`config.mk`:
```
export PLATFORM = asap7
export DESIGN_NAME = iface_rr_arbiter_flat
export DESIGN_NICKNAME = d
export VERILOG_FILES = /design/src/rtl/iface_rr_arbiter_pkg.sv /design/src/rtl/iface_rr_arbiter_if.sv /design/src/rtl/iface_rr_arbiter_rr_pick.sv /design/src/rtl/iface_rr_arbiter.sv /design/src/flat_wrapper.sv
export SDC_FILE = /design/constraint.sdc
export NUM_CORES = 1
export LEC_CHECK = 0
export BUFFER_PORTS_ARGS = -buffer_cell BUFx2_ASAP7_75t_R
export CAP_MARGIN = 20
export CORE_MARGIN = 2
export CORE_UTILIZATION = 35
export CORNER = BC
export CTS_BUF_LIST = BUFx4_ASAP7_75t_R BUFx8_ASAP7_75t_R
export DETAILED_ROUTE_END_ITERATION = 12
export PLACE_DENSITY = 0.6
export RECOVER_POWER = 50
export REMOVE_ABC_BUFFERS = 1
export SETUP_SLACK_MARGIN = 10.0
export SYNTH_ARGS = -nofsm -noshare
export SYNTH_HDL_FRONTEND = slang
export SYNTH_SLANG_ARGS = --single-unit
```
`constraint.sdc`:
```
# times in ps, capacitances in fF
create_clock -name i_clk -period 650 [get_ports i_clk]
set_clock_uncertainty 10 [all_clocks]
set_input_delay 130 -clock i_clk [delete_from_list [all_inputs] [get_ports i_clk]]
set_output_delay 130 -clock i_clk [all_outputs]
set_load 0.5 [all_outputs]
```
`src/rtl/iface_rr_arbiter_pkg.sv`:
```
// Shared types and width helpers for the round-robin interface arbiter.
// Widths are derived per instance with the functions below.
package iface_arb_pkg;

  typedef enum logic {IDLE = 1'b0, BUSY = 1'b1} state_t;

  function automatic int owner_w(input int n);
    return (n < 2) ? 1 : $clog2(n);
  endfunction

  function automatic int hold_w(input int max_hold);
    return (max_hold < 1) ? 1 : $clog2(max_hold + 1);
  endfunction

  // Wrapping increment; explicit compare so non-power-of-two counts work.
  function automatic int next_index(input int idx, input int n);
    return (idx >= n - 1) ? 0 : idx + 1;
  endfunction

  localparam int DEF_N_REQ    = 4;
  localparam int DEF_MAX_HOLD = 8;
  localparam int OWNER_W      = owner_w(DEF_N_REQ);
  localparam int HOLD_W       = hold_w(DEF_MAX_HOLD);

endpackage

```
`src/rtl/iface_rr_arbiter_if.sv`:
```
// Requester-side bundle plus the shared resource strobe/data lanes.
// slave is the arbiter's view; master is the requester/consumer side.
interface iface_rr_arbiter_if #(
  parameter int N_REQ      = 4,
  parameter int DATA_WIDTH = 10
);
  localparam int OW = (N_REQ < 2) ? 1 : $clog2(N_REQ);

  logic [N_REQ-1:0]                 i_req;
  logic [N_REQ-1:0]                 i_last;
  logic [N_REQ-1:0][DATA_WIDTH-1:0] i_data;
  logic [N_REQ-1:0]                 o_grant;
  logic [OW-1:0]                    o_owner;
  logic                             o_valid;
  logic [DATA_WIDTH-1:0]            o_data;

  modport slave (
    input  i_req, i_last, i_data,
    output o_grant, o_owner, o_valid, o_data
  );

  modport master (
    output i_req, i_last, i_data,
    input  o_grant, o_owner, o_valid, o_data
  );
endinterface

```
`src/rtl/iface_rr_arbiter_rr_pick.sv`:
```
// Rotating-priority picker: first set, non-excluded request at or after ptr.
// Purely combinational; one instance serves both IDLE and release paths.
module rr_pick #(
  parameter int N = 4,
  parameter int W = 2
) (
  input  logic [N-1:0] req,
  input  logic [W-1:0] ptr,
  input  logic [N-1:0] excl,
  output logic         found,
  output logic [W-1:0] idx
);
  logic [N-1:0] cand;
  int           c;
  logic [W-1:0] ci;

  assign cand = req & ~excl;

  // Scan from farthest offset down so the nearest candidate wins last.
  always_comb begin
    found = 1'b0;
    idx   = '0;
    c     = 0;
    ci    = '0;
    for (int k = N - 1; k >= 0; k--) begin
      c = int'(ptr) + k;
      if (c >= N) c = c - N;
      ci = W'(c);
      if (cand[ci]) begin
        found = 1'b1;
        idx   = ci;
      end
    end
  end
endmodule

```
`src/rtl/iface_rr_arbiter.sv`:
```
// Round-robin burst arbiter sharing one registered valid/data lane among
// N_REQ requesters, with a hold counter bounding each grant.
module iface_rr_arbiter
  import iface_arb_pkg::*;
#(
  parameter int N_REQ      = 4,
  parameter int DATA_WIDTH = 10,
  parameter int MAX_HOLD   = 8
) (
  input  logic                i_clk,
  input  logic                i_rst,
  iface_rr_arbiter_if.slave   bus
);
  localparam int OWN_W = owner_w(N_REQ);
  localparam int HLD_W = hold_w(MAX_HOLD);
  localparam logic [HLD_W-1:0] HOLD_LAST = HLD_W'(MAX_HOLD - 1);

  state_t                  state_q, state_d;
  logic [OWN_W-1:0]        ptr_q, ptr_d;
  logic [OWN_W-1:0]        owner_q, owner_d;
  logic [N_REQ-1:0]        grant_q, grant_d;
  logic [HLD_W-1:0]        hold_q, hold_d;
  logic                    valid_q, valid_d;
  logic [DATA_WIDTH-1:0]   data_q, data_d;

  logic [OWN_W-1:0]        owner_inc;
  logic [OWN_W-1:0]        pick_ptr;
  logic [N_REQ-1:0]        pick_excl;
  logic                    pick_found;
  logic [OWN_W-1:0]        pick_idx;
  logic                    beat;
  logic                    rel;

  assign owner_inc = OWN_W'(next_index(int'(owner_q), N_REQ));

  // While busy the picker only matters on release, so it always looks
  // from the post-release pointer and skips the current owner.
  assign pick_ptr  = (state_q == BUSY) ? owner_inc : ptr_q;
  assign pick_excl = (state_q == BUSY) ? (N_REQ'(1) << owner_q) : '0;

  rr_pick #(.N(N_REQ), .W(OWN_W)) u_pick (
    .req   (bus.i_req),
    .ptr   (pick_ptr),
    .excl  (pick_excl),
    .found (pick_found),
    .idx   (pick_idx)
  );

  always_comb begin
    state_d = state_q;
    ptr_d   = ptr_q;
    owner_d = owner_q;
    grant_d = grant_q;
    hold_d  = hold_q;
    valid_d = 1'b0;
    data_d  = data_q;
    beat    = 1'b0;
    rel     = 1'b0;
    case (state_q)
      IDLE: begin
        if (pick_found) begin
          state_d = BUSY;
          owner_d = pick_idx;
          grant_d = N_REQ'(1) << pick_idx;
          hold_d  = '0;
        end
      end
      BUSY: begin
        beat = bus.i_req[owner_q];
        rel  = !beat || bus.i_last[owner_q] || (hold_q == HOLD_LAST);
        if (beat) begin
          valid_d = 1'b1;
          data_d  = bus.i_data[owner_q];
          hold_d  = HLD_W'(hold_q + 1'b1);
        end
        if (rel) begin
          ptr_d  = owner_inc;
          hold_d = '0;
          if (pick_found) begin
            owner_d = pick_idx;
            grant_d = N_REQ'(1) << pick_idx;
          end else begin
            state_d = IDLE;
            owner_d = '0;
            grant_d = '0;
          end
        end
      end
      default: state_d = IDLE;
    endcase
  end

  always_ff @(posedge i_clk) begin
    if (i_rst) begin
      state_q <= IDLE;
      ptr_q   <= '0;
      owner_q <= '0;
      grant_q <= '0;
      hold_q  <= '0;
      valid_q <= 1'b0;
      data_q  <= '0;
    end else begin
      state_q <= state_d;
      ptr_q   <= ptr_d;
      owner_q <= owner_d;
      grant_q <= grant_d;
      hold_q  <= hold_d;
      valid_q <= valid_d;
      data_q  <= data_d;
    end
  end

  assign bus.o_grant = grant_q;
  assign bus.o_owner = owner_q;
  assign bus.o_valid = valid_q;
  assign bus.o_data  = data_q;

endmodule

```
`src/flat_wrapper.sv`:
```
// flat-port wrapper written by rule: the top's interface ports become plain ports
module iface_rr_arbiter_flat import iface_arb_pkg::*;
#(
  parameter int N_REQ      = 4,
  parameter int DATA_WIDTH = 10,
  parameter int MAX_HOLD   = 8
)
  (i_clk, i_rst, bus_i_req, bus_i_last, bus_i_data, bus_o_grant, bus_o_owner, bus_o_valid, bus_o_data);
  iface_rr_arbiter_if #(.N_REQ(N_REQ), .DATA_WIDTH(DATA_WIDTH)) bus_i ();
  input  logic i_clk;
  input  logic i_rst;
  input wire logic [$bits(bus_i.i_req)-1:0] bus_i_req;
  input wire logic [$bits(bus_i.i_last)-1:0] bus_i_last;
  input wire logic [$bits(bus_i.i_data)-1:0] bus_i_data;
  output wire logic [$bits(bus_i.o_grant)-1:0] bus_o_grant;
  output wire logic [$bits(bus_i.o_owner)-1:0] bus_o_owner;
  output wire logic [$bits(bus_i.o_valid)-1:0] bus_o_valid;
  output wire logic [$bits(bus_i.o_data)-1:0] bus_o_data;
  assign bus_i.i_req = bus_i_req;
  assign bus_i.i_last = bus_i_last;
  assign bus_i.i_data = bus_i_data;
  assign bus_o_grant = bus_i.o_grant;
  assign bus_o_owner = bus_i.o_owner;
  assign bus_o_valid = bus_i.o_valid;
  assign bus_o_data = bus_i.o_data;
  iface_rr_arbiter #(.N_REQ(N_REQ), .DATA_WIDTH(DATA_WIDTH), .MAX_HOLD(MAX_HOLD)) u_core (.i_clk(i_clk), .i_rst(i_rst), .bus(bus_i));
endmodule
```
**After elaboration in Yosys (flattened, before gate mapping)**

Cells that the tools add are included.
Widths: inputs -> output; s select.

- Div/mod/pow operators: 0
- Add/sub/neg operators: 9
- Order comparisons: 10
- Multipliers: 0
- Multiplexer cells: 45
- Shifts and indexed selects: 2
- Reductions and logical operators: 8
- Bitwise logic cells: 3
- Eq/ne operators: 4

Operator list:

| cell | number |
|---|---|
| $mux 4 | 7 |
| $mux 2 | 13 |
| $bmux 10 s2 | 1 |
| $pmux 4 s2 | 2 |
| $lt 2x3->1 const B | 5 |
| $mux 1 | 13 |
| $bmux 1 s2 | 6 |
| $mux 10 | 1 |
| $ge 3x3->1 const B | 3 |
| $reduce_and 2->1 | 4 |
| $shl 1x2->4 const A | 2 |
| $sub 2x1->2 const B | 4 |
| $add 2x2->3 const B | 2 |
| $add 4x1->4 const B | 1 |
| $and 4x4->4 | 1 |
| $eq 4x3->1 const B | 1 |
| $not 4->4 | 1 |
| $pmux 2 s2 | 1 |
| $add 2x1->3 const B | 1 |
| $ge 2x3->1 const B | 1 |
| $ne 3x3->1 const B | 1 |
| $add 2x1->2 const B | 1 |
| $ge 2x2->1 const B | 1 |
| $logic_or 1x1->1 | 2 |
| other kinds (6) | 6 |

- Bits in latches: 0
- Memories: 0
- Logic and storage cells: 88
- Output and inout port bits: 17
- Flip-flop bits (word level): 24
- Bits of input ports: 50
- Memory bits (read-only): 0
- RAM bits: 0

**Longest topological paths before layout**

Gate-level depths: netlist of the first run.

- Depth in word-level cells: 16
- Depth in mapped cells: 8
- Depth with buffers taken out: 7

**Cells and area by module**

Synthesis of the first run repeated with hierarchy kept, for this count alone.

- Cell total of the unflattened synthesis: 238
- Area, all modules: 25.836 um^2

By module, submodules not included:

| module | times used | seq. area each (um^2) | cells each | area each (um^2) |
|---|---|---|---|---|
| iface_rr_arbiter | 1 | 6.998 | 212 | 23.532 |
| rr_pick | 1 | 0.000 | 26 | 2.304 |

**Worst setup path before layout of the first run**

Ideal clock, no wire load.

- Path kind: input -> register
- Start point: in bus_i_req[1]
- End point: reg u_core.owner_q[0], in the netlist u_core.bus.o_owner[0]
- Setup time: 15.0 ps
- Arrival time: 282.8 ps
- Stages on the path: 7
- Data required time: 625.0 ps
- Path buffers: 0
- Path slack: 342.1 ps
- Cells stage by stage: AND2x2 -> AO21x2 -> AO22x2 -> OR4x1 -> OAI22x1 -> AND2x2 -> OA21x2

- Longest elaborated chain between the ends: 10
- Elaborated cells on any way between the ends: 29
- Classes of those cells: eq/ne (2); mux (22); bitwise (1); reduce/logical (4)

RTL lines:

| element | RTL line | text |
|---|---|---|
| start, declared | flat_wrapper.sv:12 | `input wire logic [$bits(bus_i.i_req)-1:0] bus_i_req;` |
| $and 4x4->4 | iface_rr_arbiter_rr_pick.sv:17 | `assign cand = req & ~excl;` |
| $bmux 1 s2 | iface_rr_arbiter_rr_pick.sv:29 | `if (cand[ci]) begin` |
| $mux 1 (implied by the code) | iface_rr_arbiter_rr_pick.sv:29 |  |
| $mux 2 / $mux 1 (equally long branches) (4 in series) | iface_rr_arbiter_rr_pick.sv:29 |  |
| $mux 2 | iface_rr_arbiter.sv:79 | `if (pick_found) begin` |
| $mux 2 | iface_rr_arbiter.sv:76 | `if (rel) begin` |
| $pmux 2 s2 | iface_rr_arbiter.sv:59 | `case (state_q)` |
| end signal, assigned | iface_rr_arbiter.sv:105 | `owner_q <= owner_d;` |
| end, declared | iface_rr_arbiter.sv:20 | `logic [OWN_W-1:0] owner_q, owner_d;` |

Parallel ways exist; a longest one is shown, timed or not. The select of a mux whose other input is x is not followed.
A chain may end at the register's enable or synchronous reset.

**Worst setup path after layout of the first run**

- Start point: reg u_core.owner_q[0], in the netlist u_core.bus.o_owner[0]
- End point: reg u_core.hold_q[1]

- Longest elaborated chain between the ends: 14
- Elaborated cells on any way between the ends: 47
- Classes of those cells: add/sub (8); order compare (5); eq/ne (2); shift (1); mux (25); bitwise (2); reduce/logical (4)

RTL lines:

| element | RTL line | text |
|---|---|---|
| $add 2x1->2 / $ge 2x2->1 (equally long branches) | iface_rr_arbiter_pkg.sv:17 | `return (idx >= n - 1) ? 0 : idx + 1;` |
| $mux 2 | iface_rr_arbiter_pkg.sv:17 |  |
| $mux 2 | iface_rr_arbiter.sv:38 | `assign pick_ptr = (state_q == BUSY) ? owner_inc : ptr_q;` |
| $add 2x2->3 | iface_rr_arbiter_rr_pick.sv:26 | `c = int'(ptr) + k;` |
| $ge 3x3->1 / $sub 2x1->2 (equally long branches) | iface_rr_arbiter_rr_pick.sv:27 | `if (c >= N) c = c - N;` |
| $mux 2 | iface_rr_arbiter_rr_pick.sv:27 |  |
| $bmux 1 s2 | iface_rr_arbiter_rr_pick.sv:29 |  |
| $mux 1 (implied by the code) | iface_rr_arbiter_rr_pick.sv:29 |  |
| $mux 1 (4 in series) | iface_rr_arbiter_rr_pick.sv:29 |  |
| $ne 2x1->1 (no line) | n/a |  |
| $reduce_and 2->1 (no line) | n/a |  |
| end signal, assigned | iface_rr_arbiter.sv:107 | `hold_q <= hold_d;` |
| end, declared | iface_rr_arbiter.sv:22 | `logic [HLD_W-1:0] hold_q, hold_d;` |

Parallel ways exist; a longest one is shown, timed or not. The select of a mux whose other input is x is not followed.

==> impl_metrics.tcl, run 1 <==
set metrics [dict create \
    status "complete, no violations" \
    cp_max_fo 23 \
    grt_pass1_vias 1973 \
    cts_buffers 3 \
    cts_setup_buffers 0 \
    clockRootBuffer "BUFx4" \
    cts_buffer_depth 2 \
    leakagePower_uw 0.0189 \
    critPathKind "reg2reg" \
    globalplace.congestion 0.567 \
    worst_setup_path_start_kind "flip-flop" \
    antennaDiodeCount 0 \
    power_density_nw_per_um2 10800 \
    post-route-min-period_ps 369 \
    maxCapViolCount 0 \
    grt_setup_unrepaired "no" \
    synth.area.top_cells "DFFHQNx1, OA211x2, NAND2x1" \
    viasPerCell 6.05 \
    drive_above_1_share_pct 46.7 \
    yosysUniqueCellTypes 33 \
    p_clk_share_pct 8.8 \
    dr.pass1.iters 4 \
    htreeDepth 1 \
    area.growth.synth_to_final_pct 22.5 \
    netlist_area_um2 26.2 \
    required_ps 674 \
    yosysSeqAreaShare_pct 26.7 \
    pwr-share-comb_pct 61.8 \
    place_hpwl_um 504 \
    grt_max_degree 54 \
    drt_iter0_markers 55 \
    io_buffers 66 \
    grt_overflow 0 \
    fp.coreArea_um2 71.9 \
    yosys.area.top_type "DFFHQNx1" \
    m2_length_um 230 \
    worst_pin_slew_ps 165 \
    postCtsHoldBufs 0 \
    fin_crit_sh_pct 56.8 \
    placedCellCount 349 \
    hold_viol_final 0 \
    yosysTopAreaCellShare_pct 26.7 \
    drc 0 \
    boundaryPins 67 \
    postSynthCellCount 234 \
    intPower_uw 207 \
    async_flop_share_pct 0 \
    grt_pass1_wl_um 998 \
    n_fill_cell 410 \
    multi_input_area_um2 16.0 \
    layout.cells.non_filler 353 \
    fmax_ghz 2.71 \
    die_x_um 12.7 \
    setup_viol 0 \
    postLayoutCoreUtil_pct 44.7 \
    final.setup.tns_ps 0 \
    slew_headroom_pct 48.5 \
    clk_latency_ps 41 \
    clock_sinks 24 \
    irDropWorstVdd_mv 3.00 \
    clk_pin_slew_ps 21 \
    yosys_warnings 1 \
    dieArea_um2 160 \
    vias 2136 \
    num_rows 31 \
    routed-wl-m3_um 251 \
    fin_nets 342 \
    wl_m4_um 106 \
    ys.flop_type "DFFHQNx1" \
    start_util_pct 36.5 \
    crit_path_end_kind "flip-flop" \
    ant_nets 0 \
    grt.total_usage_pct 4.68 \
    post_cts_resized 0 \
    switching_power_uw 141 \
    cts_tree "done" \
    routedWlPerCell_um 1.76 \
    seq_area_um2 7.00 \
    die_h_um 12.7 \
    wl_um 620 \
    critPathArrivalTime_ps 393 \
    hold_class "reg2reg" \
    slew_violations 0 \
    swShare_pct 40.5 \
    seqPwrFrac_pct 29.4 \
    ys_seq_elements 24 \
    avgSynthCellArea_um2 0.112 \
]
## metal layers
metal | GRT usage (%) | up-vias | part of all wire [%]
M1 | - | 912 | -
M2 | 9.33 | 1079 | 37
M3 | 7.83 | 115 | 40
M4 | 4.61 | 28 | 17
M5 | 1.53 | 2 | 5.2
M6 | 0 | 0 | 0
M7 | 0 | - | 0
## sequential cells by signal, summed over array words and instances (netlist names)
register	cells
u_core.bus.o_data	10
u_core.bus.o_grant	4
u_core.hold_q	4
u_core.bus.o_owner	2
u_core.ptr_q	2
u_core.bus.o_valid	1
u_core.state_q	1
## layout make-up
| cell class | count | area share (%) |
|---|---|---|
| clock buffer | 3 | 0.954 |
| clock inverter | 1 | 0.227 |
| inverter | 46 | 6.32 |
| multi-input combinational | 150 | 49.8 |
| sequential | 24 | 21.8 |
| tap | 62 | 5.63 |
| timing repair buffer | 67 | 15.3 |
## worst paths after layout
| kind | start | to | slack [ps] | cells past startpoint |
|---|---|---|---|---|
| worst max-delay path | u_core.bus.o_owner[0] | u_core.hold_q[1] | 281 | 7 |
| worst min-delay path | u_core.hold_q[3] | u_core.hold_q[3] | 27 | 1 |
| worst max register to register | u_core.bus.o_owner[0] | u_core.hold_q[1] | 281 | 7 |
| worst min register to register | u_core.hold_q[3] | u_core.hold_q[3] | 27 | 1 |
## synth_stat cells (2+ instances only)
library cell,n
NOR2x1,6
OR3x1,3
AO21x1,8
INVx1,45
OAI22x1,2
AOI211x1,2
DFFHQNx1,24
BUFx6f,2
BUFx2,11
OA21x2,6
OA211x2,38
AND2x2,9
AND4x1,2
AND3x1,4
AOI22x1,3
AOI21x1,5
AO32x1,3
NAND2x1,29
AO21x2,2
OR2x2,5
OAI21x1,13
## logic make-up after synthesis
logic type	after synthesis	synth area share, %
DFF	24	26.7
AOI/OAI and AO/OA	85	37.8
and+or+nand+nor	64	22.6
xor gates and xnor gates	1	0.612
buffers and inverters	60	12.2
## placed cells by master (no fill, tap or decap), types with 2 or more instances in the layout
cell type / netlist / layout
OAI22x1: 2 / 2
OR3x1: 3 / 3
INVx1: 45 / 45
AOI22x1: 3 / 3
BUFx2: 11 / 66
OA21x2: 6 / 6
OR2x2: 5 / 5
AO21x1: 8 / 8
OA211x2: 38 / 38
BUFx4: 0 / 3
AND2x2: 9 / 9
NOR2x1: 6 / 6
AO22x1: 1 / 2
AO21x2: 2 / 2
AO32x1: 3 / 3
AOI211x1: 2 / 2
AND4x1: 2 / 2
DFFHQNx1: 24 / 24
AND3x1: 4 / 4
NAND2x1: 29 / 29
OAI21x1: 13 / 13
AOI21x1: 5 / 5
## stage by stage
stage | setup slack [ps] | hold WS, ps | instance area (µm²) | total power, µW
detailed placement | 277 | 27.0 | 31.7 | 321
floorplan | 274 | 25.2 | 25.0 | 281
global route | 261 | 28.3 | 32.1 | 364
global placement | 279 | 26.7 | 31.7 | 321
CTS | 281 | 27.3 | 32.1 | 350
finish | 281 | 27.1 | 32.1 | 348
## worst max-delay path, cell delays in order, from the launching register on
cell and delay [ps]:
DFFHQNx1 80, INVx1 58, OA211x2 54, NOR3x1 69, AND3x1 34, INVx1 12
OR3x1 23, AOI21x1 9
## power groups by stage
stage	combinational, µW	clock (µW)	sequential (µW)
floorplan	165	0	116
global route	228	33.0	104
finish	215	30.6	102
CTS	217	30.7	103
global placement	216	0	105
detailed placement	217	0	105
Power figures use the tool's default switching activity.
==> inputs of run 2 (changes only) <==
PLACE_DENSITY = 0.62   (was 0.6)
clock period = 300 ps   (was 650 ps; I/O delays follow)
==> run 2 against run 1 <==
  * Critical path type unchanged
  * Sequential power grew 110%
  * Critical endpoint is now u_core.bus.o_owner[0]
  * Largest cell class unchanged
  * Clock power grew 110%
  * Final area is 1.5% higher
  * Cell count is 1.7% higher
==> impl_metrics.tcl, run 2 (synthesis results as in run 1) <==
set metrics [dict create \
    power_density_nw_per_um2 23200 \
    critPathLaunch "u_core.bus.o_owner[0]" \
    pwr-share-comb_pct 63.6 \
    num_rows 31 \
    final_common_cell "BUFx2" \
    cts_buffers 3 \
    maxCapViolCount 0 \
    wl_um 613 \
    final_cell_mix "BUFx2, INVx1, OA211x2" \
    grt_overflow 0 \
    vias 2186 \
    die_x_um 12.7 \
    fin_nets 348 \
    r2r-start "u_core.bus.o_owner[0]" \
    grt_setup_unrepaired "no" \
    fp.coreArea_um2 71.9 \
    largest_reg_flops 10 \
    dieArea_um2 160 \
    globalplace.congestion 0.586 \
    switching_power_uw 309 \
    clk_latency_ps 41 \
    r2r_slack_ps 39 \
    seqPwrFrac_pct 27.8 \
    clk_pin_slew_ps 19 \
    hold_class "in2reg" \
    grt_max_degree 33 \
    antennaDiodeCount 0 \
    leakagePower_uw 0.0194 \
    n_fill_cell 390 \
    intPower_uw 449 \
    drt_iter0_markers 68 \
    cts_tree "done" \
    grt_pass1_wl_um 984 \
    viasPerCell 6.09 \
    start_util_pct 36.5 \
    crit_path_end_kind "flip-flop" \
    ant_nets 0 \
    worst_setup_path_start_kind "flip-flop" \
    fmax_ghz 3.84 \
    grt_pass1_vias 2002 \
    placed_cell_area_um2 32.3 \
    min-delay-start "i_rst" \
    clock_sinks 24 \
    multi_input_area_um2 16.0 \
    boundaryPins 67 \
    grt.total_usage_pct 4.55 \
    status "complete, no violations" \
    r2r_cells 8 \
    slew_headroom_pct 70.4 \
    setup_viol 0 \
    p_clk_share_pct 8.6 \
    worst_pin_slew_ps 94.7 \
    critPathKind "reg2reg" \
    drc 0 \
    timing.rr.end "u_core.bus.o_owner[0]" \
    seq_area_um2 7.00 \
    area.growth.synth_to_final_pct 24.4 \
    placedCellCount 355 \
    fin_crit_sh_pct 86.9 \
    clockRootBuffer "BUFx4" \
    io_buffers 66 \
    htreeDepth 1 \
    critPathArrivalTime_ps 285 \
    post_cts_resized 0 \
    hold_viol_final 0 \
    total_power_uw 758 \
    routedWlPerCell_um 1.71 \
    min_delay_path_depth 2 \
    fin_area_um2 32.6 \
    dr.pass1.iters 3 \
    postLayoutCoreUtil_pct 45.3 \
    swShare_pct 40.7 \
    postCtsHoldBufs 0 \
    die_h_um 12.7 \
    drive_above_1_share_pct 48.1 \
    cts_setup_buffers 0 \
    layout.cells.non_filler 359 \
    place_hpwl_um 508 \
    required_ps 325 \
    irDropWorstVdd_mv 4.64 \
    slew_violations 0 \
    cts_buffer_depth 2 \
    cp_max_fo 20 \
    hold_end "u_core.hold_q[1]" \
    post-route-min-period_ps 261 \
]
[run 2: cell types whose count changed in the layout (fill, tap and decap cells not counted)]
| cell | before | now |
|---|---|---|
| BUFx3 | 1 | 4 |
| AO22x2 | 0 | 1 |
| AO22x1 | 2 | 1 |
| BUFx2 | 66 | 69 |
[run 2: critical path: stages, from the launching register on]
cell,delay [ps]
DFFHQNx1,40
BUFx2,32
AND2x2,25
AO21x1,16
AO22x2,22
OR4x1,35
OAI22x1,30
AND2x2,23
OA21x2,15
[run 2: power groups by stage]
stage	clock network, µW	registers [µW]	logic (µW)
finish	65.1	211	482
global route	69.2	213	509
CTS	67.0	211	488
detailed placement	0	216	487
global placement	0	217	487
floorplan	0	251	358
[run 2: area by class of cell]
type	instances	area share [%]
clock buffers	3	0.940
clock inverters	1	0.224
inverters	46	6.22
multi-input cells	150	49.1
flip-flops and latches	24	21.5
well taps	62	5.55
repair buffers	73	16.5
[run 2: stage by stage]
step | TNS [ps] | setup WS [ps] | hold WS, ps
after floorplan | -802 | -76.2 | 25.2
after global placement | 0 | 34.1 | 26.3
after detailed placement | 0 | 30.5 | 26.8
after CTS | 0 | 45.5 | 20.4
after global routing | 0 | 33.4 | 21.6
final | 0 | 39.4 | 21.0
[run 2: worst max path at each step]
stage | to | slack [ps]
4_1_cts | u_core.bus.o_owner[0] | 46
6_report | u_core.bus.o_owner[0] | 39
3_3_place_gp | u_core.bus.o_owner[0] | 34
3_5_place_dp | u_core.bus.o_owner[0] | 31
5_1_grt | u_core.bus.o_owner[0] | 33
2_1_floorplan | u_core.bus.o_grant[2] | -76
[run 2: layer usage]
layer | share of wire, % | wire, µm | vias to the layer above | GRT usage [%]
M1 | - | - | 924 | -
M2 | 37 | 225 | 1101 | 9.19
M3 | 41 | 251 | 135 | 7.94
M4 | 18 | 109 | 26 | 4.22
M5 | 4.2 | 26 | 0 | 1.13
M6 | 0 | 0 | 0 | 0
M7 | 0 | 0 | - | 0
==> inputs of run 3 (changes only) <==
CORE_ASPECT_RATIO = 0.9   (was default)
CORE_UTILIZATION = 45   (was 35)
GPL_TIMING_DRIVEN = 0   (was default)
PLACE_DENSITY = 0.75   (was 0.62)
==> run 3 against run 2 <==
  * Setup slack got worse by 16 ps
  * Global-route usage rose by 0.79 points
  * Final area rose by 0.36%
  * Register-to-register slack got worse by 16 ps
  * Routed wire length rose by 1.3%
  * Utilization rose by 13 points
  * Sequential cell count did not move
  * Sequential power rose by 9%
  * Worst hold slack improved by 0.96 ps
  * Fmax fell by 5.9%
  * First-iteration DRC count rose by 25%
  * Critical path depth did not move
  * Largest cell class unchanged
  * Largest power group unchanged
  * Highest routed layer unchanged
==> impl_metrics.tcl, run 3 (synthesis results as in run 1) <==
set metrics [dict create \
    drt_iter0_markers 85 \
    clk_pin_slew_ps 18 \
    placed_cell_area_um2 31.9 \
    ant_nets 0 \
    fin_area_um2 32.7 \
    worst_pin_slew_ps 94.0 \
    die_x_um 12.0 \
    final_common_cell "BUFx2" \
    antennaDiodeCount 0 \
    crit_path_end_kind "flip-flop" \
    slew_violations 0 \
    power_density_nw_per_um2 23600 \
    final_cell_mix "BUFx2, INVx1, OA211x2" \
    n_fill_cell 329 \
    globalplace.congestion 0.564 \
    place_ws_ps -76.7 \
    maxCapViolCount 0 \
    num_rows 26 \
    htreeDepth 1 \
    clock_sinks 24 \
    io_buffers 66 \
    place_hpwl_um 485 \
    postCtsHoldBufs 0 \
    vias 2174 \
    fin_crit_sh_pct 92.4 \
    start_util_pct 47.0 \
    required_ps 323 \
    viasPerCell 6.30 \
    clockRootBuffer "BUFx4" \
    final.setup.tns_ps 0 \
    worst_setup_path_start_kind "flip-flop" \
    die_h_um 11.2 \
    setup_slack_ps 22.9 \
    grt_pass1_wl_um 961 \
    seq_area_um2 7.04 \
    critPathKind "reg2reg" \
    setup_viol 0 \
    post-route-min-period_ps 277 \
    boundaryPins 67 \
    dr.pass1.iters 4 \
    routedWlPerCell_um 1.80 \
    fmax_ghz 3.61 \
    dieArea_um2 135 \
    hold_class "in2reg" \
    drive_above_1_share_pct 48.8 \
    fp.coreArea_um2 55.7 \
    grt_max_degree 24 \
    area.growth.synth_to_final_pct 24.8 \
    hold_viol_final 0 \
    irDropWorstVdd_mv 4.33 \
    clk_latency_ps 40 \
    grt_pass1_vias 1986 \
    cp_max_fo 22 \
    multi_input_area_um2 16.3 \
    critPathArrivalTime_ps 300 \
    grt.total_usage_pct 5.34 \
    cts_buffer_depth 2 \
    drc 0 \
    grt_overflow 0 \
    status "complete, no violations" \
    cts_tree "done" \
    wl_um 621 \
    cts_buffers 3 \
    slew_headroom_pct 70.6 \
    largest_reg_flops 10 \
    fin_nets 345 \
    grt_setup_unrepaired "no" \
    leakagePower_uw 0.0201 \
]
==> run 3: changes by cell type in the layout (fill, tap and decap cells not counted) <==
cell,before,now
BUFx16f,0,1
BUFx3,4,0
BUFx2,69,66
NOR3x2,0,1
BUFx4f,0,1
INVx3,1,0
BUFx12f,0,1
DFFHQNx1,24,21
DFFHQNx2,0,3
INVx2,1,2
INVx1,45,44
==> run 3: final cells by class <==
cell class,count,area share [%]
multi-input cells,151,49.8
flip-flops and latches,24,21.5
repair buffers,69,16.9
inverters,46,6.24
well taps,52,4.64
clock buffers,3,0.936
==> run 3: report_power, final <==
group	leakage, µW	internal (µW)	switching, µW
registers	0.00401	191	39.3
clock network	0.000228	24.3	35.8
logic	0.0159	244	239
total	0.0201	459	314
==> run 3: layer usage <==
metal  wire length, µm  up-vias  global-route usage (%)  part of all wire (%)
M1                   -      918                       -                     -
M3                 256      143                    9.47                    41
M7                   0        -                       0                     0
M2                 237     1086                    10.6                    38
M5                  23        0                    1.51                   3.7
M4                 103       27                    4.64                    17
M6                   0        0                       0                     0
==> run 3: critical path: stages (launching register included) <==
cell and delay, ps:
DFFHQNx2 65, BUFx16f 27, NAND2x1 13, OA211x2 29
NOR3x2 32, AND3x1 28, INVx1 13, AND5x1 30
OR2x2 16
==> run 3: stage by stage <==
| step | hold WS [ps] | util [%] | instances | power [µW] |
|---|---|---|---|---|
| final | 22.0 | 58.7 | 345 | 773 |
| after global placement | 26.3 | 56.3 | 338 | 702 |
| after floorplan | 25.2 | - | 220 | 608 |
| after CTS | 21.3 | 58.2 | 343 | 769 |
| after detailed placement | 26.6 | 57.3 | 340 | 712 |
| after global routing | 21.0 | 58.7 | 345 | 804 |
==> run 3: path summary, 6_finish.rpt <==
kind / slack, ps / end / start / depth (start not counted)
worst max register to register: 23 / u_core.bus.o_grant[2] / u_core.bus.o_owner[1] / 8
worst min register to register: 26 / u_core.hold_q[3] / u_core.hold_q[3] / 1
worst max-delay path: 23 / u_core.bus.o_grant[2] / u_core.bus.o_owner[1] / 8
worst min-delay path: 22 / u_core.hold_q[1] / i_rst / 2
==> run 3: repair_timing <==
item | in CTS | in global routing
gates cloned | 0 | 1
setup buffers | 0 | 1
hold endpoints to repair | 0 | 0
resized for setup | 4 | 1
pin swaps | 0 | 1
setup endpoints to repair | 24 | 6
